Note: the PDK is modified. The flow below ran on ASAP7 with modified .lib files, in which the cells' delays, pin capacitances and power were randomly rescaled. The results are therefore not those of the original ASAP7. The other PDK files (.lef, .gds, wire RC) are unchanged.

[config.mk]
export PLATFORM = asap7
export DESIGN_NAME = risc_mc_sequencer_flat
export DESIGN_NICKNAME = d
export VERILOG_FILES = /design/src/rtl/risc_mc_sequencer_if.sv /design/src/rtl/risc_mc_sequencer.sv /design/src/flat_wrapper.sv
export SDC_FILE = /design/constraint.sdc
export NUM_CORES = 1
export LEC_CHECK = 0
export BC_NLDM_LIB_FILES = /design/modified/asap7sc7p5t_AO_RVT_FF_nldm_211120.lib /design/modified/asap7sc7p5t_INVBUF_RVT_FF_nldm_220122.lib /design/modified/asap7sc7p5t_OA_RVT_FF_nldm_211120.lib /design/modified/asap7sc7p5t_SIMPLE_RVT_FF_nldm_211120.lib /design/modified/asap7sc7p5t_SEQ_RVT_FF_nldm_220123.lib
export BUFFER_PORTS_ARGS = -buffer_cell BUFx4_ASAP7_75t_R
export CAP_MARGIN = 20
export CORE_ASPECT_RATIO = 0.7
export CORE_MARGIN = 2
export CORE_UTILIZATION = 30
export CORNER = BC
export DETAILED_ROUTE_END_ITERATION = 10
export SYNTH_ARGS = -nofsm -noshare
export SYNTH_HDL_FRONTEND = slang
export SYNTH_SLANG_ARGS = --single-unit
[constraint.sdc]
# times in ps, capacitances in fF
create_clock -name clk -period 210 [get_ports clk]
set_clock_uncertainty 10 [all_clocks]
set_input_delay 10.5 -clock clk [delete_from_list [all_inputs] [get_ports clk]]
set_output_delay 10.5 -clock clk [all_outputs]
set_load 0.5 [all_outputs]
[src/rtl/risc_mc_sequencer_if.sv]
// Control bundle between the multi-cycle sequencer (master) and the core/datapath/memory side (slave).
interface risc_mc_sequencer_if #(
    parameter int unsigned CNT_W = 16
);
    logic             run;
    logic [3:0]       opcode;
    logic             alu_zero;
    logic             mem_ack;
    logic             mem_req;
    logic             mem_we;
    logic             mem_sel_d;
    logic             ir_we;
    logic             pc_we;
    logic [1:0]       pc_src;
    logic             rf_we;
    logic             wb_sel;
    logic [2:0]       alu_op;
    logic             busy;
    logic             err;
    logic [CNT_W-1:0] retired;

    modport master (
        input  run, opcode, alu_zero, mem_ack,
        output mem_req, mem_we, mem_sel_d, ir_we, pc_we, pc_src,
               rf_we, wb_sel, alu_op, busy, err, retired
    );

    modport slave (
        output run, opcode, alu_zero, mem_ack,
        input  mem_req, mem_we, mem_sel_d, ir_we, pc_we, pc_src,
               rf_we, wb_sel, alu_op, busy, err, retired
    );
endinterface

[src/rtl/risc_mc_sequencer.sv]
// Multi-cycle FETCH/DECODE/EXEC/MEM/WB sequencer for the 16-bit RISC datapath.
// Every output is a flop decoded from the next state, so it is valid in the cycle that state is entered.
// Consequently the branch decision uses alu_zero as presented on the edge that enters EXEC.
module risc_mc_sequencer #(
    parameter int unsigned MAX_WAIT = 15,
    parameter int unsigned CNT_W    = 16
) (
    input logic                 clk,
    input logic                 rst_n,
    risc_mc_sequencer_if.master bus
);

    localparam logic [2:0] S_IDLE   = 3'd0;
    localparam logic [2:0] S_FETCH  = 3'd1;
    localparam logic [2:0] S_DECODE = 3'd2;
    localparam logic [2:0] S_EXEC   = 3'd3;
    localparam logic [2:0] S_MEM    = 3'd4;
    localparam logic [2:0] S_WB     = 3'd5;
    localparam logic [2:0] S_ERROR  = 3'd6;

    localparam logic [3:0] OP_LD  = 4'h0;
    localparam logic [3:0] OP_ST  = 4'h1;
    localparam logic [3:0] OP_ADD = 4'h2;
    localparam logic [3:0] OP_SLT = 4'h9;
    localparam logic [3:0] OP_BEQ = 4'hB;
    localparam logic [3:0] OP_BNE = 4'hC;
    localparam logic [3:0] OP_JMP = 4'hD;

    // Last value the wait counter may hold before a further unacknowledged cycle is a timeout.
    localparam logic [7:0] WAIT_LAST = 8'(MAX_WAIT - 1);

    function automatic logic is_alu(input logic [3:0] op);
        return (op >= OP_ADD) && (op <= OP_SLT);
    endfunction

    function automatic logic [2:0] alu_op_of(input logic [3:0] op);
        case (op)
            4'h3, OP_BEQ, OP_BNE: return 3'd1;  // SUB, and compare for branches
            4'h4:                 return 3'd2;  // INV
            4'h5:                 return 3'd3;  // LSL
            4'h6:                 return 3'd4;  // LSR
            4'h7:                 return 3'd5;  // AND
            4'h8:                 return 3'd6;  // OR
            OP_SLT:               return 3'd7;
            default:              return 3'd0;  // ADD, LD/ST address add, JMP, illegal
        endcase
    endfunction

    logic [2:0]       state_q, state_d;
    logic [3:0]       opcode_q, opcode_d;
    logic [7:0]       wait_q, wait_d;
    logic [CNT_W-1:0] retired_q, retired_d;
    logic             retire;
    logic             taken;

    logic       mem_req_q, mem_req_d;
    logic       mem_we_q, mem_we_d;
    logic       mem_sel_data_q, mem_sel_data_d;
    logic       ir_we_q, ir_we_d;
    logic       pc_we_q, pc_we_d;
    logic [1:0] pc_src_q, pc_src_d;
    logic       rf_we_q, rf_we_d;
    logic       wb_sel_q, wb_sel_d;
    logic [2:0] alu_op_q, alu_op_d;
    logic       busy_q, busy_d;
    logic       err_q, err_d;

    // Next state, opcode latch, memory wait counter and retire counting.
    always_comb begin
        // NOTE: every signal assigned here gets a default first, so no path can infer a latch.
        state_d   = state_q;
        opcode_d  = opcode_q;
        wait_d    = '0;
        retired_d = retired_q;
        retire    = 1'b0;
        case (state_q)
            S_IDLE: begin
                if (bus.run) state_d = S_FETCH;
            end
            S_FETCH: begin
                if (bus.mem_ack)               state_d = S_DECODE;
                else if (wait_q == WAIT_LAST)  state_d = S_ERROR;
                else                           wait_d  = wait_q + 8'd1;
            end
            S_DECODE: begin
                opcode_d = bus.opcode;
                state_d  = S_EXEC;
            end
            S_EXEC: begin
                if (is_alu(opcode_q))                              state_d = S_WB;
                else if ((opcode_q == OP_LD) || (opcode_q == OP_ST)) state_d = S_MEM;
                else                                               retire  = 1'b1;
            end
            S_MEM: begin
                if (bus.mem_ack) begin
                    if (opcode_q == OP_ST) retire  = 1'b1;
                    else                   state_d = S_WB;
                end else if (wait_q == WAIT_LAST) begin
                    state_d = S_ERROR;
                end else begin
                    wait_d = wait_q + 8'd1;
                end
            end
            S_WB:    retire  = 1'b1;
            S_ERROR: state_d = S_ERROR;
            default: state_d = S_ERROR;
        endcase
        // Instruction boundary: count it and either continue or park in IDLE.
        if (retire) begin
            state_d   = bus.run ? S_FETCH : S_IDLE;
            retired_d = retired_q + CNT_W'(1);
        end
    end

    // Registered outputs decoded from the state being entered (opcode_d is the live opcode when entering EXEC).
    always_comb begin
        taken = (state_d == S_EXEC) &&
                (((opcode_d == OP_BEQ) &&  bus.alu_zero) ||
                 ((opcode_d == OP_BNE) && !bus.alu_zero) ||
                  (opcode_d == OP_JMP));
        mem_req_d      = (state_d == S_FETCH) || (state_d == S_MEM);
        mem_sel_data_d = (state_d == S_MEM);
        mem_we_d       = (state_d == S_MEM) && (opcode_d == OP_ST);
        ir_we_d        = (state_q == S_FETCH) && (state_d == S_DECODE);
        pc_we_d        = ir_we_d || taken;
        pc_src_d       = taken ? ((opcode_d == OP_JMP) ? 2'd2 : 2'd1) : 2'd0;
        rf_we_d        = (state_d == S_WB);
        wb_sel_d       = (state_d == S_WB) && (opcode_d == OP_LD);
        // ALU select is held from EXEC through WB so the result stays stable for write-back.
        alu_op_d       = ((state_d == S_EXEC) || (state_d == S_MEM) || (state_d == S_WB))
                         ? alu_op_of(opcode_d) : 3'd0;
        busy_d         = (state_d != S_IDLE) && (state_d != S_ERROR);
        err_d          = err_q || (state_d == S_ERROR);
    end

    // State, counters and output flops; asynchronous reset returns everything to zero/IDLE.
    always_ff @(posedge clk or negedge rst_n) begin
        if (!rst_n) begin
            state_q        <= S_IDLE;
            opcode_q       <= '0;
            wait_q         <= '0;
            retired_q      <= '0;
            mem_req_q      <= 1'b0;
            mem_we_q       <= 1'b0;
            mem_sel_data_q <= 1'b0;
            ir_we_q        <= 1'b0;
            pc_we_q        <= 1'b0;
            pc_src_q       <= '0;
            rf_we_q        <= 1'b0;
            wb_sel_q       <= 1'b0;
            alu_op_q       <= '0;
            busy_q         <= 1'b0;
            err_q          <= 1'b0;
        end else begin
            // NOTE: non-blocking assignments so every flop samples the pre-edge values.
            state_q        <= state_d;
            opcode_q       <= opcode_d;
            wait_q         <= wait_d;
            retired_q      <= retired_d;
            mem_req_q      <= mem_req_d;
            mem_we_q       <= mem_we_d;
            mem_sel_data_q <= mem_sel_data_d;
            ir_we_q        <= ir_we_d;
            pc_we_q        <= pc_we_d;
            pc_src_q       <= pc_src_d;
            rf_we_q        <= rf_we_d;
            wb_sel_q       <= wb_sel_d;
            alu_op_q       <= alu_op_d;
            busy_q         <= busy_d;
            err_q          <= err_d;
        end
    end

    assign bus.mem_req   = mem_req_q;
    assign bus.mem_we    = mem_we_q;
    assign bus.mem_sel_d = mem_sel_data_q;
    assign bus.ir_we     = ir_we_q;
    assign bus.pc_we     = pc_we_q;
    assign bus.pc_src    = pc_src_q;
    assign bus.rf_we     = rf_we_q;
    assign bus.wb_sel    = wb_sel_q;
    assign bus.alu_op    = alu_op_q;
    assign bus.busy      = busy_q;
    assign bus.err       = err_q;
    assign bus.retired   = retired_q;

endmodule
[src/flat_wrapper.sv]
// flat-port wrapper written by rule: the top's interface ports become plain ports
module risc_mc_sequencer_flat 
#(
    parameter int unsigned MAX_WAIT = 15,
    parameter int unsigned CNT_W    = 16
)
  (clk, rst_n, bus_run, bus_opcode, bus_alu_zero, bus_mem_ack, bus_mem_req, bus_mem_we, bus_mem_sel_d, bus_ir_we, bus_pc_we, bus_pc_src, bus_rf_we, bus_wb_sel, bus_alu_op, bus_busy, bus_err, bus_retired);
  risc_mc_sequencer_if #(.CNT_W(CNT_W)) bus_i ();
  input logic clk;
  input logic rst_n;
  input wire logic [$bits(bus_i.run)-1:0] bus_run;
  input wire logic [$bits(bus_i.opcode)-1:0] bus_opcode;
  input wire logic [$bits(bus_i.alu_zero)-1:0] bus_alu_zero;
  input wire logic [$bits(bus_i.mem_ack)-1:0] bus_mem_ack;
  output wire logic [$bits(bus_i.mem_req)-1:0] bus_mem_req;
  output wire logic [$bits(bus_i.mem_we)-1:0] bus_mem_we;
  output wire logic [$bits(bus_i.mem_sel_d)-1:0] bus_mem_sel_d;
  output wire logic [$bits(bus_i.ir_we)-1:0] bus_ir_we;
  output wire logic [$bits(bus_i.pc_we)-1:0] bus_pc_we;
  output wire logic [$bits(bus_i.pc_src)-1:0] bus_pc_src;
  output wire logic [$bits(bus_i.rf_we)-1:0] bus_rf_we;
  output wire logic [$bits(bus_i.wb_sel)-1:0] bus_wb_sel;
  output wire logic [$bits(bus_i.alu_op)-1:0] bus_alu_op;
  output wire logic [$bits(bus_i.busy)-1:0] bus_busy;
  output wire logic [$bits(bus_i.err)-1:0] bus_err;
  output wire logic [$bits(bus_i.retired)-1:0] bus_retired;
  assign bus_i.run = bus_run;
  assign bus_i.opcode = bus_opcode;
  assign bus_i.alu_zero = bus_alu_zero;
  assign bus_i.mem_ack = bus_mem_ack;
  assign bus_mem_req = bus_i.mem_req;
  assign bus_mem_we = bus_i.mem_we;
  assign bus_mem_sel_d = bus_i.mem_sel_d;
  assign bus_ir_we = bus_i.ir_we;
  assign bus_pc_we = bus_i.pc_we;
  assign bus_pc_src = bus_i.pc_src;
  assign bus_rf_we = bus_i.rf_we;
  assign bus_wb_sel = bus_i.wb_sel;
  assign bus_alu_op = bus_i.alu_op;
  assign bus_busy = bus_i.busy;
  assign bus_err = bus_i.err;
  assign bus_retired = bus_i.retired;
  risc_mc_sequencer #(.MAX_WAIT(MAX_WAIT), .CNT_W(CNT_W)) u_core (.clk(clk), .rst_n(rst_n), .bus(bus_i));
endmodule
[asap7_excerpts/config.mk]
# From asap7/config.mk (excerpt)
# A value set with ?= is a default, which the design's own settings replace.
export DONT_USE_CELLS          = *x1p*_ASAP7* *xp*_ASAP7*
export DONT_USE_CELLS          += SDF* ICG*
export MIN_ROUTING_LAYER       ?= M2
export MIN_CLK_ROUTING_LAYER   ?= M4
export MAX_ROUTING_LAYER       ?= M7
[asap7_excerpts/tech.lef]
# From asap7/lef/asap7_tech_1x_201209.lef (excerpt)
LAYER M2
  TYPE ROUTING ;
  DIRECTION HORIZONTAL ;
  WIDTH 0.018 ;
  PITCH 0.045 0.036 ;
END M2
LAYER M3
  TYPE ROUTING ;
  DIRECTION VERTICAL ;
  PITCH 0.036 ;
  WIDTH 0.018 ;
END M3
LAYER M4
  TYPE ROUTING ;
  DIRECTION HORIZONTAL ;
  PITCH 0.048 ;
  WIDTH 0.024 ;
END M4
LAYER M5
  TYPE ROUTING ;
  DIRECTION VERTICAL ;
  PITCH 0.048 ;
  WIDTH 0.024 ;
END M5
LAYER M6
  TYPE ROUTING ;
  DIRECTION HORIZONTAL ;
  PITCH 0.064 ;
  WIDTH 0.032 ;
END M6
LAYER M7
  TYPE ROUTING ;
  DIRECTION VERTICAL ;
  PITCH 0.064 ;
  WIDTH 0.032 ;
  TYPE ROUTING ;
  DIRECTION VERTICAL ;
END M7
# From asap7/lef/asap7sc7p5t_28_R_1x_220121a.lef (excerpt)
SITE asap7sc7p5t
  CLASS CORE ;
  SIZE 0.054 BY 0.270 ;
END asap7sc7p5t
[asap7_excerpts/setRC.tcl]
# From asap7/setRC.tcl (excerpt)
# kohm/um and fF/um, for estimates until the routed wires are extracted.
set_layer_rc -layer M2 -resistance 4.62311E-02 -capacitance 1.84542E-01
set_layer_rc -layer M3 -resistance 3.63251E-02 -capacitance 1.53955E-01
set_layer_rc -layer M4 -resistance 2.03083E-02 -capacitance 1.89434E-01
set_layer_rc -layer M5 -resistance 1.93005E-02 -capacitance 1.71593E-01
set_layer_rc -layer M6 -resistance 1.18619E-02 -capacitance 1.76146E-01
set_layer_rc -layer M7 -resistance 1.25311E-02 -capacitance 1.47030E-01
set_wire_rc -signal -resistance 3.23151E-02 -capacitance 1.73323E-01
set_wire_rc -clock -resistance 5.13971E-02 -capacitance 1.44549E-01
[asap7_excerpts/modified/cells.lib]
/* modified .lib (not the original values) */
/* Excerpt of the modified library that the flow read. Cells: for some kinds of gate, the type with
   the most total area after synthesis of run 1. It also covers part of the worst setup path after
   synthesis of run 1. Some of that path's arcs have their delay table, with only the index points
   near the path's slews and loads. Of an arc's conditions, only those that set its delay on the
   path are kept. Further tables are examples, with their first few index points only. All files
   have the units and conditions of the first. Other cells, attributes and tables are omitted. */
/* /design/modified/asap7sc7p5t_AO_RVT_FF_nldm_211120.lib (modified) */
library (asap7sc7p5t_AO_RVT_FF_nldm_211120) {
  delay_model : table_lookup;
  capacitive_load_unit (1,ff);
  leakage_power_unit : "1pW";
  time_unit : "1ps";
  voltage_unit : "1V";
  input_threshold_pct_fall : 50;
  input_threshold_pct_rise : 50;
  nom_voltage : 0.77;
  output_threshold_pct_fall : 50;
  output_threshold_pct_rise : 50;
  slew_lower_threshold_pct_fall : 10;
  slew_lower_threshold_pct_rise : 10;
  slew_upper_threshold_pct_fall : 90;
  slew_upper_threshold_pct_rise : 90;
  lu_table_template (delay_template_7x7_x1) {
    variable_1 : input_net_transition;
    variable_2 : total_output_net_capacitance;
  }
  cell (AO21x1_ASAP7_75t_R) {
    area : 0.08748;
    leakage_power () {
      value : 56.5904;
    }
    pin (Y) {
      direction : output;
      function : "(A1 * A2) + (B)";
      timing () {
        related_pin : "A1";
        timing_sense : positive_unate;
        timing_type : combinational;
        cell_rise (delay_template_7x7_x1) {
          index_1 ("5, 10, 20");
          index_2 ("0.72, 1.44");
          values ( \
            "9.22912, 10.9317", \
            "9.88627, 11.5916", \
            "10.9743, 12.7109" \
          );
        }
      }
    }
    pin (A1) {
      direction : input;
      capacitance : 0.558007;
      rise_capacitance : 0.558007;
      fall_capacitance : 0.550437;
    }
    pin (A2) {
      direction : input;
      capacitance : 0.570756;
      rise_capacitance : 0.570756;
      fall_capacitance : 0.570601;
    }
    pin (B) {
      direction : input;
      capacitance : 0.571017;
      rise_capacitance : 0.564136;
      fall_capacitance : 0.571017;
    }
  }
}
/* /design/modified/asap7sc7p5t_INVBUF_RVT_FF_nldm_220122.lib (modified) */
library (asap7sc7p5t_INVBUF_RVT_FF_nldm_211120) {
  lu_table_template (delay_template_7x7_x1) {
    variable_1 : input_net_transition;
    variable_2 : total_output_net_capacitance;
  }
  power_lut_template (power_template_7x7_x1) {
    variable_1 : input_transition_time;
    variable_2 : total_output_net_capacitance;
  }
  cell (BUFx6f_ASAP7_75t_R) {
    area : 0.1458;
    leakage_power () {
      value : 292.242;
    }
    pin (Y) {
      direction : output;
      function : "A";
      timing () {
        related_pin : "A";
        timing_sense : positive_unate;
        timing_type : combinational;
        cell_rise (delay_template_7x7_x1) {
          index_1 ("5, 10");
          index_2 ("2.88, 5.76");
          values ( \
            "7.15494, 8.24211", \
            "8.16333, 9.24499" \
          );
        }
      }
    }
    pin (A) {
      direction : input;
      capacitance : 1.19984;
      rise_capacitance : 1.19984;
      fall_capacitance : 1.19666;
    }
  }
  cell (INVx1_ASAP7_75t_R) {
    area : 0.04374;
    leakage_power () {
      value : 38.4871;
    }
    pin (Y) {
      direction : output;
      function : "!A";
      timing () {
        related_pin : "A";
        timing_sense : negative_unate;
        timing_type : combinational;
        cell_rise (delay_template_7x7_x1) {
          index_1 ("5, 10");
          index_2 ("0.72, 1.44, 2.88");
          values ( \
            "4.01549, 5.54232, 8.53211", \
            "5.15819, 6.84248, 9.8188" \
          );
        }
      }
      internal_power () {
        related_pin : "A";
        rise_power (power_template_7x7_x1) {
          index_1 ("5, 10, 20");
          index_2 ("0.72, 1.44");
          values ( \
            "0.184215, 0.189724", \
            "0.177367, 0.180683", \
            "0.179759, 0.181054" \
          );
        }
      }
    }
    pin (A) {
      direction : input;
      capacitance : 0.635856;
      rise_capacitance : 0.635821;
      fall_capacitance : 0.635856;
    }
  }
}
/* /design/modified/asap7sc7p5t_OA_RVT_FF_nldm_211120.lib (modified) */
library (asap7sc7p5t_OA_RVT_FF_nldm_211120) {
  lu_table_template (delay_template_7x7_x1) {
    variable_1 : input_net_transition;
    variable_2 : total_output_net_capacitance;
  }
  cell (OA211x2_ASAP7_75t_R) {
    area : 0.11664;
    pin (Y) {
      direction : output;
      function : "(A1 * B * C) + (A2 * B * C)";
      timing () {
        related_pin : "B";
        timing_sense : positive_unate;
        timing_type : combinational;
        when : "(A1 * !A2 * C)";
        cell_rise (delay_template_7x7_x1) {
          index_1 ("20, 40");
          index_2 ("1.44, 2.88, 5.76");
          values ( \
            "20.1316, 22.6314, 26.7855", \
            "23.038, 25.5591, 29.768" \
          );
        }
      }
    }
    pin (A1) {
      direction : input;
      capacitance : 0.714339;
      rise_capacitance : 0.708363;
      fall_capacitance : 0.714339;
    }
    pin (A2) {
      direction : input;
      capacitance : 0.752953;
      rise_capacitance : 0.752488;
      fall_capacitance : 0.752953;
    }
    pin (B) {
      direction : input;
      capacitance : 0.576862;
      rise_capacitance : 0.576862;
      fall_capacitance : 0.567984;
    }
    pin (C) {
      direction : input;
      capacitance : 0.590385;
      rise_capacitance : 0.590385;
      fall_capacitance : 0.579667;
    }
  }
  cell (OAI21x1_ASAP7_75t_R) {
    area : 0.11664;
    leakage_power () {
      value : 86.0801;
    }
    pin (Y) {
      direction : output;
      function : "(!A1 * !A2) + (!B)";
    }
    pin (A1) {
      direction : input;
      capacitance : 1.63576;
      rise_capacitance : 1.63576;
      fall_capacitance : 1.61689;
    }
    pin (A2) {
      direction : input;
      capacitance : 1.42417;
      rise_capacitance : 1.42245;
      fall_capacitance : 1.42417;
    }
    pin (B) {
      direction : input;
      capacitance : 1.82013;
      rise_capacitance : 1.81932;
      fall_capacitance : 1.82013;
    }
  }
}
/* /design/modified/asap7sc7p5t_SIMPLE_RVT_FF_nldm_211120.lib (modified) */
library (asap7sc7p5t_SIMPLE_RVT_FF_nldm_250407) {
  lu_table_template (delay_template_7x7) {
    variable_1 : input_net_transition;
    variable_2 : total_output_net_capacitance;
  }
  power_lut_template (power_template_7x7) {
    variable_1 : input_transition_time;
    variable_2 : total_output_net_capacitance;
  }
  cell (AND3x1_ASAP7_75t_R) {
    area : 0.08748;
    cell_leakage_power : 67.7064;
    leakage_power () {
      value : 67.7064;
    }
    pin (Y) {
      direction : output;
      function : "(A * B * C)";
    }
    pin (A) {
      direction : input;
      capacitance : 0.797053;
      rise_capacitance : 0.795955;
      fall_capacitance : 0.797053;
    }
    pin (B) {
      direction : input;
      capacitance : 0.747185;
      rise_capacitance : 0.747185;
      fall_capacitance : 0.733557;
    }
    pin (C) {
      direction : input;
      capacitance : 0.787409;
      rise_capacitance : 0.787409;
      fall_capacitance : 0.772843;
    }
  }
  cell (AND5x2_ASAP7_75t_R) {
    area : 0.2916;
    pin (Y) {
      direction : output;
      function : "(A * B * C * D * E)";
      timing () {
        related_pin : "E";
        timing_sense : positive_unate;
        timing_type : combinational;
        cell_rise (delay_template_7x7) {
          index_1 ("5, 10, 20");
          index_2 ("5.76, 11.52, 23.04");
          values ( \
            "29.4382, 36.8893, 50.1489", \
            "30.1084, 37.5624, 50.8134", \
            "31.1191, 38.5728, 51.8323" \
          );
        }
      }
    }
    pin (A) {
      direction : input;
      capacitance : 1.32569;
      rise_capacitance : 1.3216;
      fall_capacitance : 1.32569;
    }
    pin (B) {
      direction : input;
      capacitance : 1.26709;
      rise_capacitance : 1.26709;
      fall_capacitance : 1.22926;
    }
    pin (C) {
      direction : input;
      capacitance : 1.30588;
      rise_capacitance : 1.30588;
      fall_capacitance : 1.26771;
    }
    pin (D) {
      direction : input;
      capacitance : 1.26525;
      rise_capacitance : 1.26525;
      fall_capacitance : 1.22274;
    }
    pin (E) {
      direction : input;
      capacitance : 1.25095;
      rise_capacitance : 1.25095;
      fall_capacitance : 1.2084;
    }
  }
  cell (NAND2x1_ASAP7_75t_R) {
    area : 0.08748;
    cell_leakage_power : 75.9437;
    leakage_power () {
      value : 75.9437;
    }
    pin (Y) {
      direction : output;
      function : "(!A) + (!B)";
      timing () {
        related_pin : "A";
        timing_sense : negative_unate;
        timing_type : combinational;
        cell_rise (delay_template_7x7) {
          index_1 ("5, 10");
          index_2 ("0.72, 1.44, 2.88");
          values ( \
            "6.51415, 8.19605, 11.4654", \
            "7.89094, 9.58289, 12.8745" \
          );
        }
      }
    }
    pin (A) {
      direction : input;
      capacitance : 1.06819;
      rise_capacitance : 1.06819;
      fall_capacitance : 1.03486;
    }
    pin (B) {
      direction : input;
      capacitance : 1.06974;
      rise_capacitance : 1.06815;
      fall_capacitance : 1.06974;
    }
  }
  cell (NOR2x1_ASAP7_75t_R) {
    area : 0.08748;
    cell_leakage_power : 44.9554;
    leakage_power () {
      value : 44.9554;
    }
    pin (Y) {
      direction : output;
      function : "(!A * !B)";
      timing () {
        related_pin : "A";
        timing_sense : negative_unate;
        timing_type : combinational;
        cell_rise (delay_template_7x7) {
          index_1 ("5, 10, 20");
          index_2 ("0.72, 1.44, 2.88");
          values ( \
            "6.72714, 8.60009, 12.2633", \
            "7.93548, 9.86821, 13.5498", \
            "9.49221, 11.7966, 15.8874" \
          );
        }
      }
    }
    pin (A) {
      direction : input;
      capacitance : 1.30733;
      rise_capacitance : 1.2633;
      fall_capacitance : 1.30733;
    }
    pin (B) {
      direction : input;
      capacitance : 1.32503;
      rise_capacitance : 1.32503;
      fall_capacitance : 1.32268;
    }
  }
  cell (OR3x1_ASAP7_75t_R) {
    area : 0.08748;
    cell_leakage_power : 85.1838;
    leakage_power () {
      value : 85.1838;
    }
    pin (Y) {
      direction : output;
      function : "(A) + (B) + (C)";
    }
    pin (A) {
      direction : input;
      capacitance : 0.673306;
      rise_capacitance : 0.673306;
      fall_capacitance : 0.672041;
    }
    pin (B) {
      direction : input;
      capacitance : 0.631583;
      rise_capacitance : 0.619504;
      fall_capacitance : 0.631583;
    }
    pin (C) {
      direction : input;
      capacitance : 0.665656;
      rise_capacitance : 0.652158;
      fall_capacitance : 0.665656;
    }
  }
  cell (OR5x1_ASAP7_75t_R) {
    area : 0.11664;
    pin (Y) {
      direction : output;
      function : "(A) + (B) + (C) + (D) + (E)";
      timing () {
        related_pin : "C";
        timing_sense : positive_unate;
        timing_type : combinational;
        cell_fall (delay_template_7x7) {
          index_1 ("5, 10, 20");
          index_2 ("2.88, 5.76, 11.52");
          values ( \
            "25.1257, 30.7316, 40.454", \
            "25.7462, 31.3531, 41.0754", \
            "26.9273, 32.535, 42.2611" \
          );
        }
      }
    }
    pin (A) {
      direction : input;
      capacitance : 0.58436;
      rise_capacitance : 0.58436;
      fall_capacitance : 0.582399;
    }
    pin (B) {
      direction : input;
      capacitance : 0.538152;
      rise_capacitance : 0.526417;
      fall_capacitance : 0.538152;
    }
    pin (C) {
      direction : input;
      capacitance : 0.536088;
      rise_capacitance : 0.523783;
      fall_capacitance : 0.536088;
    }
    pin (D) {
      direction : input;
      capacitance : 0.536506;
      rise_capacitance : 0.523245;
      fall_capacitance : 0.536506;
    }
    pin (E) {
      direction : input;
      capacitance : 0.578498;
      rise_capacitance : 0.564393;
      fall_capacitance : 0.578498;
    }
  }
  cell (TIEHIx1_ASAP7_75t_R) {
    area : 0.04374;
    cell_leakage_power : 1.08106;
    leakage_power () {
      value : 1.08106;
    }
    pin (H) {
      direction : output;
      function : "1";
    }
  }
  cell (XNOR2x2_ASAP7_75t_R) {
    area : 0.16038;
    cell_leakage_power : 209.936;
    leakage_power () {
      value : 209.936;
    }
    pin (Y) {
      direction : output;
      function : "(A * B) + (!A * !B)";
      timing () {
        related_pin : "A";
        timing_sense : non_unate;
        timing_type : combinational;
        cell_rise (delay_template_7x7) {
          index_1 ("5, 10");
          index_2 ("1.44, 2.88");
          values ( \
            "10.9897, 12.1914", \
            "11.6021, 12.8067" \
          );
        }
      }
      internal_power () {
        related_pin : "B";
        rise_power (power_template_7x7) {
          index_1 ("5, 10");
          index_2 ("1.44, 2.88");
          values ( \
            "1.05063, 1.06721", \
            "1.0406, 1.05618" \
          );
        }
      }
    }
    pin (A) {
      direction : input;
      capacitance : 1.43938;
      rise_capacitance : 1.43085;
      fall_capacitance : 1.43938;
    }
    pin (B) {
      direction : input;
      capacitance : 1.34907;
      rise_capacitance : 1.34907;
      fall_capacitance : 1.22123;
    }
  }
}
/* /design/modified/asap7sc7p5t_SEQ_RVT_FF_nldm_220123.lib (modified) */
library (asap7sc7p5t_SEQ_RVT_FF_nldm_220123) {
  lu_table_template (delay_template_7x7) {
    variable_1 : input_net_transition;
    variable_2 : total_output_net_capacitance;
  }
  power_lut_template (passive_power_template_7x1) {
    variable_1 : input_transition_time;
  }
  cell (DFFASRHQNx1_ASAP7_75t_R) {
    area : 0.37908;
    leakage_power () {
      value : 232.619;
    }
    pin (QN) {
      direction : output;
      function : "IQN";
      timing () {
        related_pin : "CLK";
        timing_sense : non_unate;
        timing_type : rising_edge;
        cell_fall (delay_template_7x7) {
          index_1 ("5, 10");
          index_2 ("2.88, 5.76, 11.52");
          values ( \
            "38.3404, 46.2397, 58.9791", \
            "39.6015, 47.4984, 60.2373" \
          );
        }
      }
    }
    pin (CLK) {
      direction : input;
      capacitance : 0.674224;
      rise_capacitance : 0.674224;
      fall_capacitance : 0.673964;
      internal_power () {
        when : "(!D * !RESETN * !SETN * !QN)";
        rise_power (passive_power_template_7x1) {
          index_1 ("5, 10");
          values ( \
            "0.42816, 0.421965" \
          );
        }
      }
    }
    pin (D) {
      direction : input;
      capacitance : 0.835395;
      rise_capacitance : 0.835395;
      fall_capacitance : 0.831485;
    }
    pin (RESETN) {
      direction : input;
      capacitance : 1.0759;
      rise_capacitance : 1.0759;
      fall_capacitance : 1.07241;
    }
    pin (SETN) {
      direction : input;
      capacitance : 1.56038;
      rise_capacitance : 1.55723;
      fall_capacitance : 1.56038;
    }
    ff (IQN,IQNN) {
      clear : "!SETN";
      clocked_on : "CLK";
      next_state : "!D";
      preset : "!RESETN";
    }
  }
}
(results with the modified .lib)
# Word-level counts from Yosys, hierarchy flattened
# Memories as Yosys holds them, arrays and structs flattened.
# Cells that the tools add are included.
totals:
  register_bits: 45
  input_bits: 9
  output_inout_bits: 30
  memories: 1
  word_cells: 82
  mem_bits_ro: 48
memory_table:
  columns: ["name", "words", "width", "rd", "rd_ports_with_merged_regs", "wr", "line", "rtl"]
  rows:
  - ["(no name shown)", 16, 3, 1, 0, 0, "risc_mc_sequencer.sv:37", "case (op)"]
op_classes:
  addsub: 2
  n_eq_ne: 18
  magnitude_cmp: 2
  n_mux: 22
  n_reduce_logical: 22
ops:
  columns: ["cell", "n"]
  rows:
  - ["3-bit 2-to-1 mux", 9]
  - ["8-bit 2-to-1 mux", 3]
  - ["3-bit one-hot mux with 6 select lines", 1]
  - ["16-bit by 1-bit adder with 16-bit output (second input constant)", 1]
  - ["3-bit equality test (second input constant)", 5]
  - ["3-bit by 2-bit equality test with 1-bit output (second input constant)", 4]
  - ["4-bit equality test (second input constant)", 3]
  - ["8-bit by 1-bit adder with 8-bit output (second input constant)", 1]
  - ["4-bit by 1-bit equality test with 1-bit output (second input constant)", 2]
  - ["8-bit by 4-bit equality test with 1-bit output (second input constant)", 1]
  - ["1-bit logical AND", 8]
  - ["4-bit logical NOT", 2]
  - ["1-bit logical OR", 8]
  - ["3-bit by 1-bit equality test with 1-bit output (second input constant)", 2]
  - ["1-bit 2-to-1 mux", 5]
  - ["4-bit by 2-bit greater-or-equal comparator with 1-bit output (second input constant)", 1]
  - ["4-bit <= comparator (second input constant)", 1]
  - ["2-bit 2-to-1 mux", 2]
  - ["4-bit 2-to-1 mux", 1]
  - ["3-bit logical NOT", 1]
  - ["3-bit inequality test (second input constant)", 1]
  - ["1-bit one-hot mux with 3 select lines", 1]
  - ["3-bit nonzero test", 1]
  - ["2-bit OR reduction", 1]
  - ["1-bit logical NOT", 1]

# Depth between registers and ports, before layout
# Gate-level depths: netlist of run 1.
logic_depth:
  word_depth: 10
  ltp_mapped: 9
  depth_no_buf: 7

# Least setup slack after synthesis of run 1
# No wires, ideal clock.
synth_path:
  kind: "reg-to-reg"
  start: "register u_core.wait_q[2]"
  end: "register u_core.mem_we_q, in the netlist u_core.bus.mem_we"
  required_ps: 187.8
  n_path_buf: 0
  path_slack_ps: 33.4
  synth_period_minus_slack_ps: 176.6
  t_arrival_ps: 154.4
  stages_incl_launch_ff: 7
  cell_sequence: "DFFASRHQNx1 OR2x2 OR5x1 OAI21x1 OA211x2 AND2x4 AND5x2"
synth_via:
  elab_chain_cells: 7
synth_rtl:
  columns: ["element", "line", "rtl"]
  rows:
  - ["start: declaration", "risc_mc_sequencer.sv:51", "logic [7:0] wait_q, wait_d;"]
  - ["start signal: assignment", "risc_mc_sequencer.sv:158", "wait_q <= wait_d;"]
  - ["8-bit by 4-bit equality test with 1-bit output (*)", "risc_mc_sequencer.sv:82, risc_mc_sequencer.sv:98", null]
  - ["3-bit 2-to-1 mux (*)", "risc_mc_sequencer.sv:82, risc_mc_sequencer.sv:98", null]
  - ["3-bit 2-to-1 mux, on equally long branches", "risc_mc_sequencer.sv:95, risc_mc_sequencer.sv:81", null]
  - ["3-bit one-hot mux with 6 select lines (*)", "risc_mc_sequencer.sv:76", "case (state_q)"]
  - ["3-bit 2-to-1 mux (*)", "risc_mc_sequencer.sv:109", "if (retire) begin"]
  - ["3-bit equality test (*)", null, null]
  - ["named net u_core.mem_sel_data_d", "risc_mc_sequencer.sv:58", "logic mem_sel_data_q, mem_sel_data_d;"]
  - ["1-bit logical AND (*)", "risc_mc_sequencer.sv:123", "mem_we_d = (state_d == S_MEM) && (opcode_d == OP_ST);"]
  - ["named net u_core.mem_we_d", "risc_mc_sequencer.sv:57", "logic mem_we_q, mem_we_d;"]
  - ["end signal: assignment", "risc_mc_sequencer.sv:161", "mem_we_q <= mem_we_d;"]
  - ["end: declaration", "risc_mc_sequencer.sv:57", null]
# Mark *: on every way through the listed nets, which the timed path passes. The rest lies on a longest branch.
# A chain may end at the register's enable or synchronous reset.

# Worst setup path in the final report of run 1
# Ends and elaborated chain as after synthesis.

# The excerpt's cells in the synthesized netlist of run 1
synth_cell_usage:
  columns: ["lib_cell", "n", "area_um2"]
  rows:
  - ["DFFASRHQNx1", 45, 17.059]
  - ["XNOR2x2", 14, 2.245]
  - ["INVx1", 44, 1.925]
  - ["OR3x1", 18, 1.575]
  - ["AND3x1", 15, 1.312]
  - ["AO21x1", 11, 0.962]
  - ["NAND2x1", 11, 0.962]
  - ["OAI21x1", 4, 0.467]
  - ["BUFx6f", 3, 0.437]
  - ["NOR2x1", 4, 0.350]
  - ["OR5x1", 3, 0.350]
  - ["AND5x2", 1, 0.292]
  - ["OA211x2", 2, 0.233]
  - ["TIEHIx1", 1, 0.044]
  - ["other types (19)", 55, 5.672]
  - ["all cells", 231, 33.884]

# Cell delays on the worst setup path before layout of run 1
# No wires, ideal clock.
synth_launch:
  kind: "reg-to-reg"
  launch_clock_arrival_ps: 0.0
synth_arcs:
  columns: ["lib_cell", "pins", "edges", "in_slew_ps", "fanout", "load_fF", "cell_delay_ps", "t_out_ps"]
  rows:
  - ["DFFASRHQNx1", "CLK to QN", "rise to fall", 0.0, 3, 3.08, 37.6, 37.6]
  - ["OR2x2", "B to Y", "fall to fall", 22.8, 1, 0.54, 13.1, 50.7]
  - ["OR5x1", "C to Y", "fall to fall", 4.0, 3, 3.14, 25.5, 76.2]
  - ["OAI21x1", "A1 to Y", "fall to rise", 15.8, 5, 3.72, 16.3, 92.6]
  - ["OA211x2", "B to Y", "rise to rise", 24.6, 5, 3.92, 24.8, 117.4]
  - ["AND2x4", "B to Y", "rise to rise", 15.4, 3, 2.66, 13.7, 131.1]
  - ["AND5x2", "E to Y", "rise to rise", 6.8, 1, 0.84, 23.3, 154.4]
synth_path_end:
  t_arrival_ps: 154.4
  required_ps: 187.8
  path_slack_ps: 33.4

(results with the modified .lib)
==> flow_results.org, run 1 <==
** Run status
- The run finished with clean final reports.

** Setup path
- Walking the worst path, the cells encountered are OR2x2 -> OR5x1 -> OAI21x1 -> OA211x2 -> AND2x4 -> AND5x2.
- Largest stage delay on the critical path :: 42 ps
- The critical path contains buffers and inverters numbering 0 combined.
- The kind of cell with the highest combined delay along the critical path is simple AND/OR/NAND/NOR gates.
- CP endpoint kind :: flop
- Largest fanout on the critical path :: 5
- Critical path required time :: 216 ps
- For this design, the slowest cell found on the critical path is DFFASRHQNx1_ASAP7_75t_R.
- Crit path kind :: reg2reg
- At the worst endpoint, the arrival time is a little under 200 ps.
- Crit start category :: flop

** Placed design
- The congestion estimate from routability-driven global placement came to between 0.5 and 0.6.
- Input/output buffers :: 38
- Detailed placement finished with a half-perimeter wire length of approximately 500 um.
- Total placed instance area :: ~41 um^2

** Yosys
- In the post-synthesis netlist, the cell with the most instances is DFFASRHQNx1_ASAP7_75t_R.
- Portion of the post-synthesis area used by sequential elements :: 50.34%
- Number of flip-flops and latches in the synthesized netlist :: 45
- Distinct cells, synth :: 33
- Async set or reset register ratio after synthesis :: 100.0%
- Syn avg cell area :: between 0.1 and 0.15 um^2
- Dominant register cell in the synthesized netlist :: DFFASRHQNx1_ASAP7_75t_R
- Most frequent cells after synthesis :: DFFASRHQNx1_ASAP7_75t_R (45), INVx1_ASAP7_75t_R (44), OR3x1_ASAP7_75t_R (18)
- Most area-consuming cells after synthesis :: DFFASRHQNx1_ASAP7_75t_R (50%), XNOR2x2_ASAP7_75t_R (6.6%), INVx1_ASAP7_75t_R (5.7%)
- For this run, the number of Yosys warnings is 1.
- Cell Area, Synth :: 33.88 um^2
- Dominant cell type by area after synthesis :: DFFASRHQNx1_ASAP7_75t_R
- Synthesis produced a netlist whose cell count is approximately 230.
- In this run the biggest area consumer among cell types represents about half of the synthesized area.

** Global route
- Highest-utilization routing layer at the global route stage :: M2
- Wire length of the first global-routing pass :: ~1.0 mm
- For this run, the total global-route usage over all layers was measured as under 10%.
- GR Util M2 :: 9.229%
- M3 layer usage reported by global route :: between 6 and 7%
- Total grt overflow :: 0
- Largest net degree at the start of global routing :: 46
- Global routing usage on M4 :: approximately 1.4%
- The via count of the first global-routing pass was 2085.

** Power
- IR analysis of the VDD net gives a maximum drop of between 0.006 and 0.007 V.
- Leakage power :: 25.53 nW
- Power density over cell area :: 39370 nW/um^2

** Drt
- DR WL/cell :: 1.614 um
- For this run, the detailed router's first-pass iteration total came to 4.
- Number of vias in the routed layout :: 2318
- For this block, the initial DRC count from the detailed router was 70.
- Final ANT Viol Nets :: 0
- Final wirelength :: ~640 um
- After detailed routing, the number of remaining DRC violations is 0.
- After detailed routing, the number of vias per cell comes to ~5.9.

** Floorplanning
- The floorplan step defined a core boundary enclosing approximately 110 um^2.
- Width of the die :: between 15 and 20 um
- Initial cell density of the core :: ~31%
- The die is roughly 13 um tall.
- The initialized floorplan defines 32 standard-cell rows.
- The die covers approximately 220 um^2.
- Pin placement for this block handled 39 I/O pins.

** Clock network
- Worst-skew pair later-pin latency :: 28 ps
- TritonCTS clock tree :: done
- Counting every sink on the clock net gives 45.
- Once the clock tree was built, the resizer swapped 0 gates to a different size.
- Counting the buffers created by CTS gives 5.
- The H-tree generated during clock tree synthesis spans 2 levels.
- Clock transition at the registers of the reported paths :: 15 ps
- Root cell of the clock tree :: BUFx4_ASAP7_75t_R
- Maximum count of clock buffers along a single path :: 2

** Final layout
- Fill cells in the final layout number 537.
- 0 antenna diodes ended up in the layout.
- Area growth from synthesis to layout :: 26.38%
- Share of layout cells above drive strength 1 :: approximately 33%
- Nets :: 339
- Total non-filler cell area in the finished layout :: ~43 um^2

** Timing
- Setup Viol. Count Final :: 0
- Measured against its own limit, the worst slew margin works out to between 60% and 70%.
- Setup repair after global routing left no endpoint under its margin.
- The worst path uses slightly below 90% of the clock period.
- The number of hold-slack violations in the final timing report came to 0.
- The routed design could run at a clock period as short as roughly 190 ps.
- The final max-slew violation count is 0.
- Derived from the worst setup path, the maximum achievable clock frequency is around 5400 MHz.
- In the final timing run, aggregate negative setup slack is 0 ps.
- Worst Tran Pin Value :: 124.6 ps

** Worst hold path
- The path class of the tightest hold or removal check is in2reg.

** Job
- The tool flagged a number of max-cap violations equal to 0.
[logic make-up (layout without fill, tap and decap cells)]
family | after synthesis | in the layout | synth area share, %
other cells | 1 | 45 | 0.1291
xor+xnor | 18 | 18 | 8.563
flops | 45 | 45 | 50.34
compound gates | 25 | 25 | 7.616
buf+inv | 54 | 109 | 8.477
simple gates | 88 | 88 | 24.87
[worst reg2reg max path, stage by stage, from the launching register on]
cell,delay [ps]
DFFASRHQNx1_ASAP7_75t_R,42
OR2x2_ASAP7_75t_R,14
OR5x1_ASAP7_75t_R,26
OAI21x1_ASAP7_75t_R,19
OA211x2_ASAP7_75t_R,27
AND2x4_ASAP7_75t_R,15
AND5x2_ASAP7_75t_R,24
[metal layers]
| layer | wire length (um) | part of all wire, % |
|---|---|---|
| M2 | 282 | 44 |
| M3 | 265 | 42 |
| M4 | 60 | 9.4 |
| M5 | 27 | 4.2 |
| M6 | 0 | 0 |
| M7 | 0 | 0 |
[worst paths after layout]
check | startpoint | to | slack (ps) | cells after the start
max in group asynchronous | rst_n | u_core.bus.err$_DFF_PN0_ | 154 | 3
hold reg to reg | u_core.bus.retired[15]$_DFFE_PN0P_ | u_core.bus.retired[15]$_DFFE_PN0P_ | 22 | 2
hold / removal | bus_alu_zero | u_core.bus.pc_src[0]$_DFF_PN0_ | 2 | 5
min in group asynchronous | rst_n | u_core.bus.pc_src[1]$_DFF_PN0_ | 9 | 3
setup reg to reg | u_core.wait_q[2]$_DFF_PN0_ | u_core.bus.mem_we$_DFF_PN0_ | 24 | 6
setup / recovery | u_core.wait_q[2]$_DFF_PN0_ | u_core.bus.mem_we$_DFF_PN0_ | 24 | 6
[cell usage in the layout, fill, tap and decap left out, types with 2 or more instances in the layout]
| cell type | n |
|---|---|
| AND2x2_ASAP7_75t_R | 9 |
| XOR2x2_ASAP7_75t_R | 3 |
| BUFx3_ASAP7_75t_R | 6 |
| INVx3_ASAP7_75t_R | 2 |
| INVx4_ASAP7_75t_R | 2 |
| AND4x1_ASAP7_75t_R | 7 |
| OAI21x1_ASAP7_75t_R | 4 |
| TIEHIx1_ASAP7_75t_R | 45 |
| OR2x2_ASAP7_75t_R | 10 |
| AND5x1_ASAP7_75t_R | 2 |
| OR5x1_ASAP7_75t_R | 3 |
| OR4x1_ASAP7_75t_R | 4 |
| NOR2x1_ASAP7_75t_R | 4 |
| XNOR2x2_ASAP7_75t_R | 14 |
| AO32x1_ASAP7_75t_R | 2 |
| BUFx4_ASAP7_75t_R | 43 |
| NAND2x1_ASAP7_75t_R | 11 |
| AOI21x1_ASAP7_75t_R | 2 |
| AND3x1_ASAP7_75t_R | 15 |
| AO21x1_ASAP7_75t_R | 11 |
| OR3x1_ASAP7_75t_R | 18 |
| INVx1_ASAP7_75t_R | 44 |
| DFFASRHQNx1_ASAP7_75t_R | 45 |
| BUFx2_ASAP7_75t_R | 11 |
| OA21x2_ASAP7_75t_R | 2 |
| NAND3x1_ASAP7_75t_R | 2 |
| OA211x2_ASAP7_75t_R | 2 |
[power by group]
part	total, mW	internal, mW	switching, mW
combinational	0.872	0.425	0.447
sequential	0.631	0.557	0.0740
clock	0.183	0.0570	0.126
total	1.69	1.04	0.647
[state kept, by name (all words and copies together) (netlist names), 2 cells and up]
signal and flops:
u_core.bus.retired 16, u_core.bus.alu_op 3, u_core.wait_q 8, u_core.opcode_q 4
u_core.state_q 3, u_core.bus.pc_src 2
[final cells by class]
type	instances	area (um^2)	share of cell area (%)
clock buffer	5	0.5103	1.192
clock inverter	2	0.1604	0.3745
inverter	47	2.143	5.005
multi-input combinational	131	13.91	32.48
sequential	45	17.06	39.84
tap	64	1.866	4.358
tie	45	1.968	4.597
timing repair buffer	55	5.205	12.16
[through the flow]
| stage | power [mW] | std cells | hold slack, ps | util (%) | setup slack, ps |
|---|---|---|---|---|---|
| final | 1.686 | 394 | 1.916 | 39.22 | 23.95 |
| after floorplan | 1.318 | 275 | -13.36 | - | 33.45 |
| after global placement | 1.513 | 376 | 12.15 | 37.87 | 29.92 |
| after CTS | 1.697 | 394 | 1.330 | 39.22 | 24.80 |
| after detailed placement | 1.514 | 376 | 11.86 | 37.87 | 27.02 |
| after global routing | 1.753 | 394 | 1.510 | 39.22 | 20.84 |
[what timing repair did]
item                      4_1_cts  5_1_grt
hold buffers                   11        0
hold endpoints to repair       50        0
setup buffers                   0        0
Power figures use the tool's default switching activity.
==> run 2, diff against run 1 <==
--- a/config.mk
+++ b/config.mk
@@ -13,6 +13,7 @@
 export CORE_UTILIZATION = 30
 export CORNER = BC
 export DETAILED_ROUTE_END_ITERATION = 10
+export GPL_TIMING_DRIVEN = 0
 export SYNTH_ARGS = -nofsm -noshare
 export SYNTH_HDL_FRONTEND = slang
 export SYNTH_SLANG_ARGS = --single-unit
(results with the modified .lib)
==> flow_results.org, run 2 (synthesized netlist as in run 1, its figures left out) <==
** Drt
- The via density per instance is 5.649 (was 5.883).
- M3 WL :: 277 um (was 265 um)
- The highest layer touched by signal routing is M5.
- The iteration count of the initial detailed-routing pass came to 3 (was 4).
- The total via count in the routed design was 2237 (was 2318).
- DRT iter0 DRCs :: 50 (was 70)
- Total length of routed M4 wires :: 50 um (was 60 um)
- The routed length on M2 is 288 um (was 282 um).
- Final ANT Viol Nets :: 0 (unchanged)
- Final wirelength :: 646 um (was 636 um)
- DR WL/cell :: 1.631 um (was 1.614 um)
- Post-route DRC violation count :: 0 (unchanged)

** Global route
- Via count of the first global-routing pass :: 2107 (was 2085)
- The wire length of the first global-routing pass was 1.037 mm (was 1.048 mm).
- The largest net degree at the start of global routing was 46 (unchanged).
- The final global-route overflow total is 0 (unchanged).
- The global routing usage summed across all routing layers was 3.674% (was 3.709%).

** Power
- The static power due to leakage came to 26.02 nW (was 25.53 nW).
- Sequential share of power :: 36.5% (was 37.4%)
- The combinational share of power was 51.5% (was 51.7%).
- The largest voltage drop on the vdd net was 0.006893 V (was 0.006879 V).
- Power density over cell area :: 39860 nW/um^2 (was 39370 nW/um^2)
- Design internal power :: 1.054 mW (was 1.039 mW)
- The reported net switching power came to 667.0 uW (was 646.9 uW).
- The post-layout total power is 1.721 mW (was 1.686 mW).
- The clock network power share was 12.0% (was 10.9%).
- Switching power as a share of total power :: 38.75% (was 38.38%)

** Timing
- The number of hold-slack violations in the final timing report was 0 (unchanged).
- RSZ-0062 raised after global routing: no (unchanged).
- Post-route clock period utilization :: 90.13% (was 88.60%)
- The post-layout minimum cycle time is 189.3 ps (was 186.0 ps).
- The final worst slack is 20.73 ps (was 23.95 ps).
- Final-report max-slew violation count :: 0 (unchanged)
- Relative slew slack :: 55.94% (was 61.07%)
- The number of endpoints failing setup at the final stage came to 0 (unchanged).
- The aggregate negative setup slack was 0 ps (unchanged).
- Maximum clock frequency :: 5283 MHz (was 5375 MHz)
- The worst hold slack across all endpoints was 0.2541 ps (was 1.916 ps).
- Worst Tran Pin Value :: 141.0 ps (was 124.6 ps)

** Worst hold path
- The hold-critical path endpoint was u_core.bus.pc_src[0]$_DFF_PN0_ (unchanged).
- Type of the worst min-delay path :: in2reg (unchanged)
- The cell depth of the worst min-delay path was 5 (unchanged).
- The source of the worst hold timing path is bus_alu_zero (unchanged).

** Final layout
- ANT cells :: 0 (unchanged)
- The number of flip-flops in the largest register came to 16 (unchanged).
- The cell area after layout was 43.19 um^2 (was 42.82 um^2).
- The post-layout net count is 340 (was 339).
- Top library cells by usage in the layout, fill and taps aside :: DFFASRHQNx1_ASAP7_75t_R (45), TIEHIx1_ASAP7_75t_R (45), INVx1_ASAP7_75t_R (44) (unchanged)
- The number of standard cells in the final layout excluding fillers is 396 (was 394).
- Area growth from synthesis to layout :: 27.45% (was 26.38%)
- The fraction of final layout cells sized beyond drive strength 1 was 33.43% (was 33.03%).
- The filler cell count in the final layout was 573 (was 537).
- Utilization after layout :: 39.56% (was 39.22%)

** Placed design
- Total placed instance area :: 41.55 um^2 (was 41.35 um^2)
- The total instance count after detailed placement is 377 (was 376).
- Detailed Place HPWL :: 500.5 um (was 499.7 um)
- The number of buffer cells added on primary ports was 38 (unchanged).
- Placement-stage worst setup slack :: 23.48 ps (was 27.02 ps)
- The weighted congestion at the end of routability-driven global placement was 0.5425 (was 0.5422).

** Clock network
- Maximum count of clock buffers along a single path :: 2 (unchanged)
- The post-CTS clock slew at the launch and capture registers of the worst setup and hold paths is 16 ps (was 15 ps).
- The depth of the CTS H-tree came to 2 (unchanged).
- The buffer type at the clock tree root is BUFx4_ASAP7_75t_R (unchanged).
- Number of cells upsized or downsized after cts :: 0 (unchanged)
- CTS buffer count :: 5 (unchanged)
- TritonCTS clock tree :: done (unchanged)
- The clock latency on the worst-skew pair is 29 ps (was 28 ps).
- The count of clock tree sinks is 45 (unchanged).

** Floorplanning
- The core outline area came to 109.2 um^2 (unchanged).
- The number of placed I/O pins was 39 (unchanged).
- The width of the die is 16.70 um (unchanged).
- The effective utilization at floorplan is 31.04% (unchanged).
- Area of the die :: 215.3 um^2 (unchanged)
- The y dimension of the die came to 12.89 um (unchanged).
- The cell row count came to 32 (unchanged).

** Setup path
- The data required time of the worst path was 217 ps (was 216 ps).
- Largest fanout on the critical path :: 10 (was 5)
- Critical path origin :: u_core.opcode_q[2]$_DFF_PN0_ (was u_core.wait_q[2]$_DFF_PN0_)
- Data arrival time of the critical path :: 196 ps (was 192 ps)
- Crit path kind :: reg2reg (unchanged)
- The element type at the critical path end is a flop (unchanged).
- The start of the worst register-to-register path is u_core.opcode_q[2]$_DFF_PN0_ (was u_core.wait_q[2]$_DFF_PN0_).
- FF-to-FF setup slack :: 21 ps (was 24 ps)
- Crit start category :: flop (unchanged)
- Worst reg2reg path depth :: 7 (was 6)
- End of the worst register-to-register path :: u_core.bus.retired[15]$_DFFE_PN0P_ (was u_core.bus.mem_we$_DFF_PN0_)

** Job
- The reported max-cap violation count is 0 (unchanged).

** Run status
- Run status: complete, no violations (unchanged).
-- run 2: changes by cell type in the layout (fill, tap and decap cells not counted), sizes merged --
cell	previous run	this run
INV	49	50
BUF	60	61
-- run 2: cell type report --
| type | count | area [um^2] | share of cell area (%) |
|---|---|---|---|
| inverter | 47 | 2.143 | 4.963 |
| timing repair buffer | 49 | 4.680 | 10.84 |
| tie | 45 | 1.968 | 4.558 |
| sequential | 45 | 17.06 | 39.50 |
| clock buffer | 5 | 0.5103 | 1.182 |
| multi-input combinational | 131 | 13.91 | 32.21 |
| buffer | 7 | 0.7290 | 1.688 |
| clock inverter | 3 | 0.3208 | 0.7427 |
| tap | 64 | 1.866 | 4.321 |
-- run 2: routing by layer --
layer  vias up  GRT usage [%]
M7           -              0
M6           0              0
M5           0          1.221
M4          31          1.476
M3          97          6.423
M2        1210          8.886
M1         899              -
-- run 2: worst max-delay path by stage --
stage | to | slack, ps | depth (start not counted)
4_1_cts | u_core.bus.mem_we$_DFF_PN0_ | 21 | 6
3_5_place_dp | u_core.bus.mem_we$_DFF_PN0_ | 23 | 6
2_1_floorplan | u_core.bus.mem_we$_DFF_PN0_ | 33 | 6
3_3_place_gp | u_core.bus.mem_we$_DFF_PN0_ | 23 | 6
5_1_grt | u_core.bus.retired[15]$_DFFE_PN0P_ | 16 | 7
6_report | u_core.bus.retired[15]$_DFFE_PN0P_ | 21 | 7
-- run 2: timing repair --
action | 4_1_cts | 5_1_grt
endpoints found under the hold margin | 50 | 0
setup buffers | 0 | 0
hold buffers | 11 | 0
endpoints found under the setup margin | 0 | 0
-- run 2: worst max-delay path, stage by stage, from the launching register on --
cell and delay (ps):
DFFASRHQNx1_ASAP7_75t_R 42, AO21x1_ASAP7_75t_R 20, OR4x1_ASAP7_75t_R 21, AND3x1_ASAP7_75t_R 14
BUFx6f_ASAP7_75t_R 10, OR5x1_ASAP7_75t_R 29, OR4x1_ASAP7_75t_R 22, XNOR2x1_ASAP7_75t_R 5
-- run 2: power by group through the flow --
stage          combinational (mW)  sequential (mW)  clock, mW
2_1_floorplan               0.688            0.630          0
3_3_place_gp                0.881            0.639          0
3_5_place_dp                0.888            0.640          0
4_1_cts                     0.893            0.631      0.210
5_1_grt                     0.932            0.637      0.220
6_report                    0.886            0.629      0.206
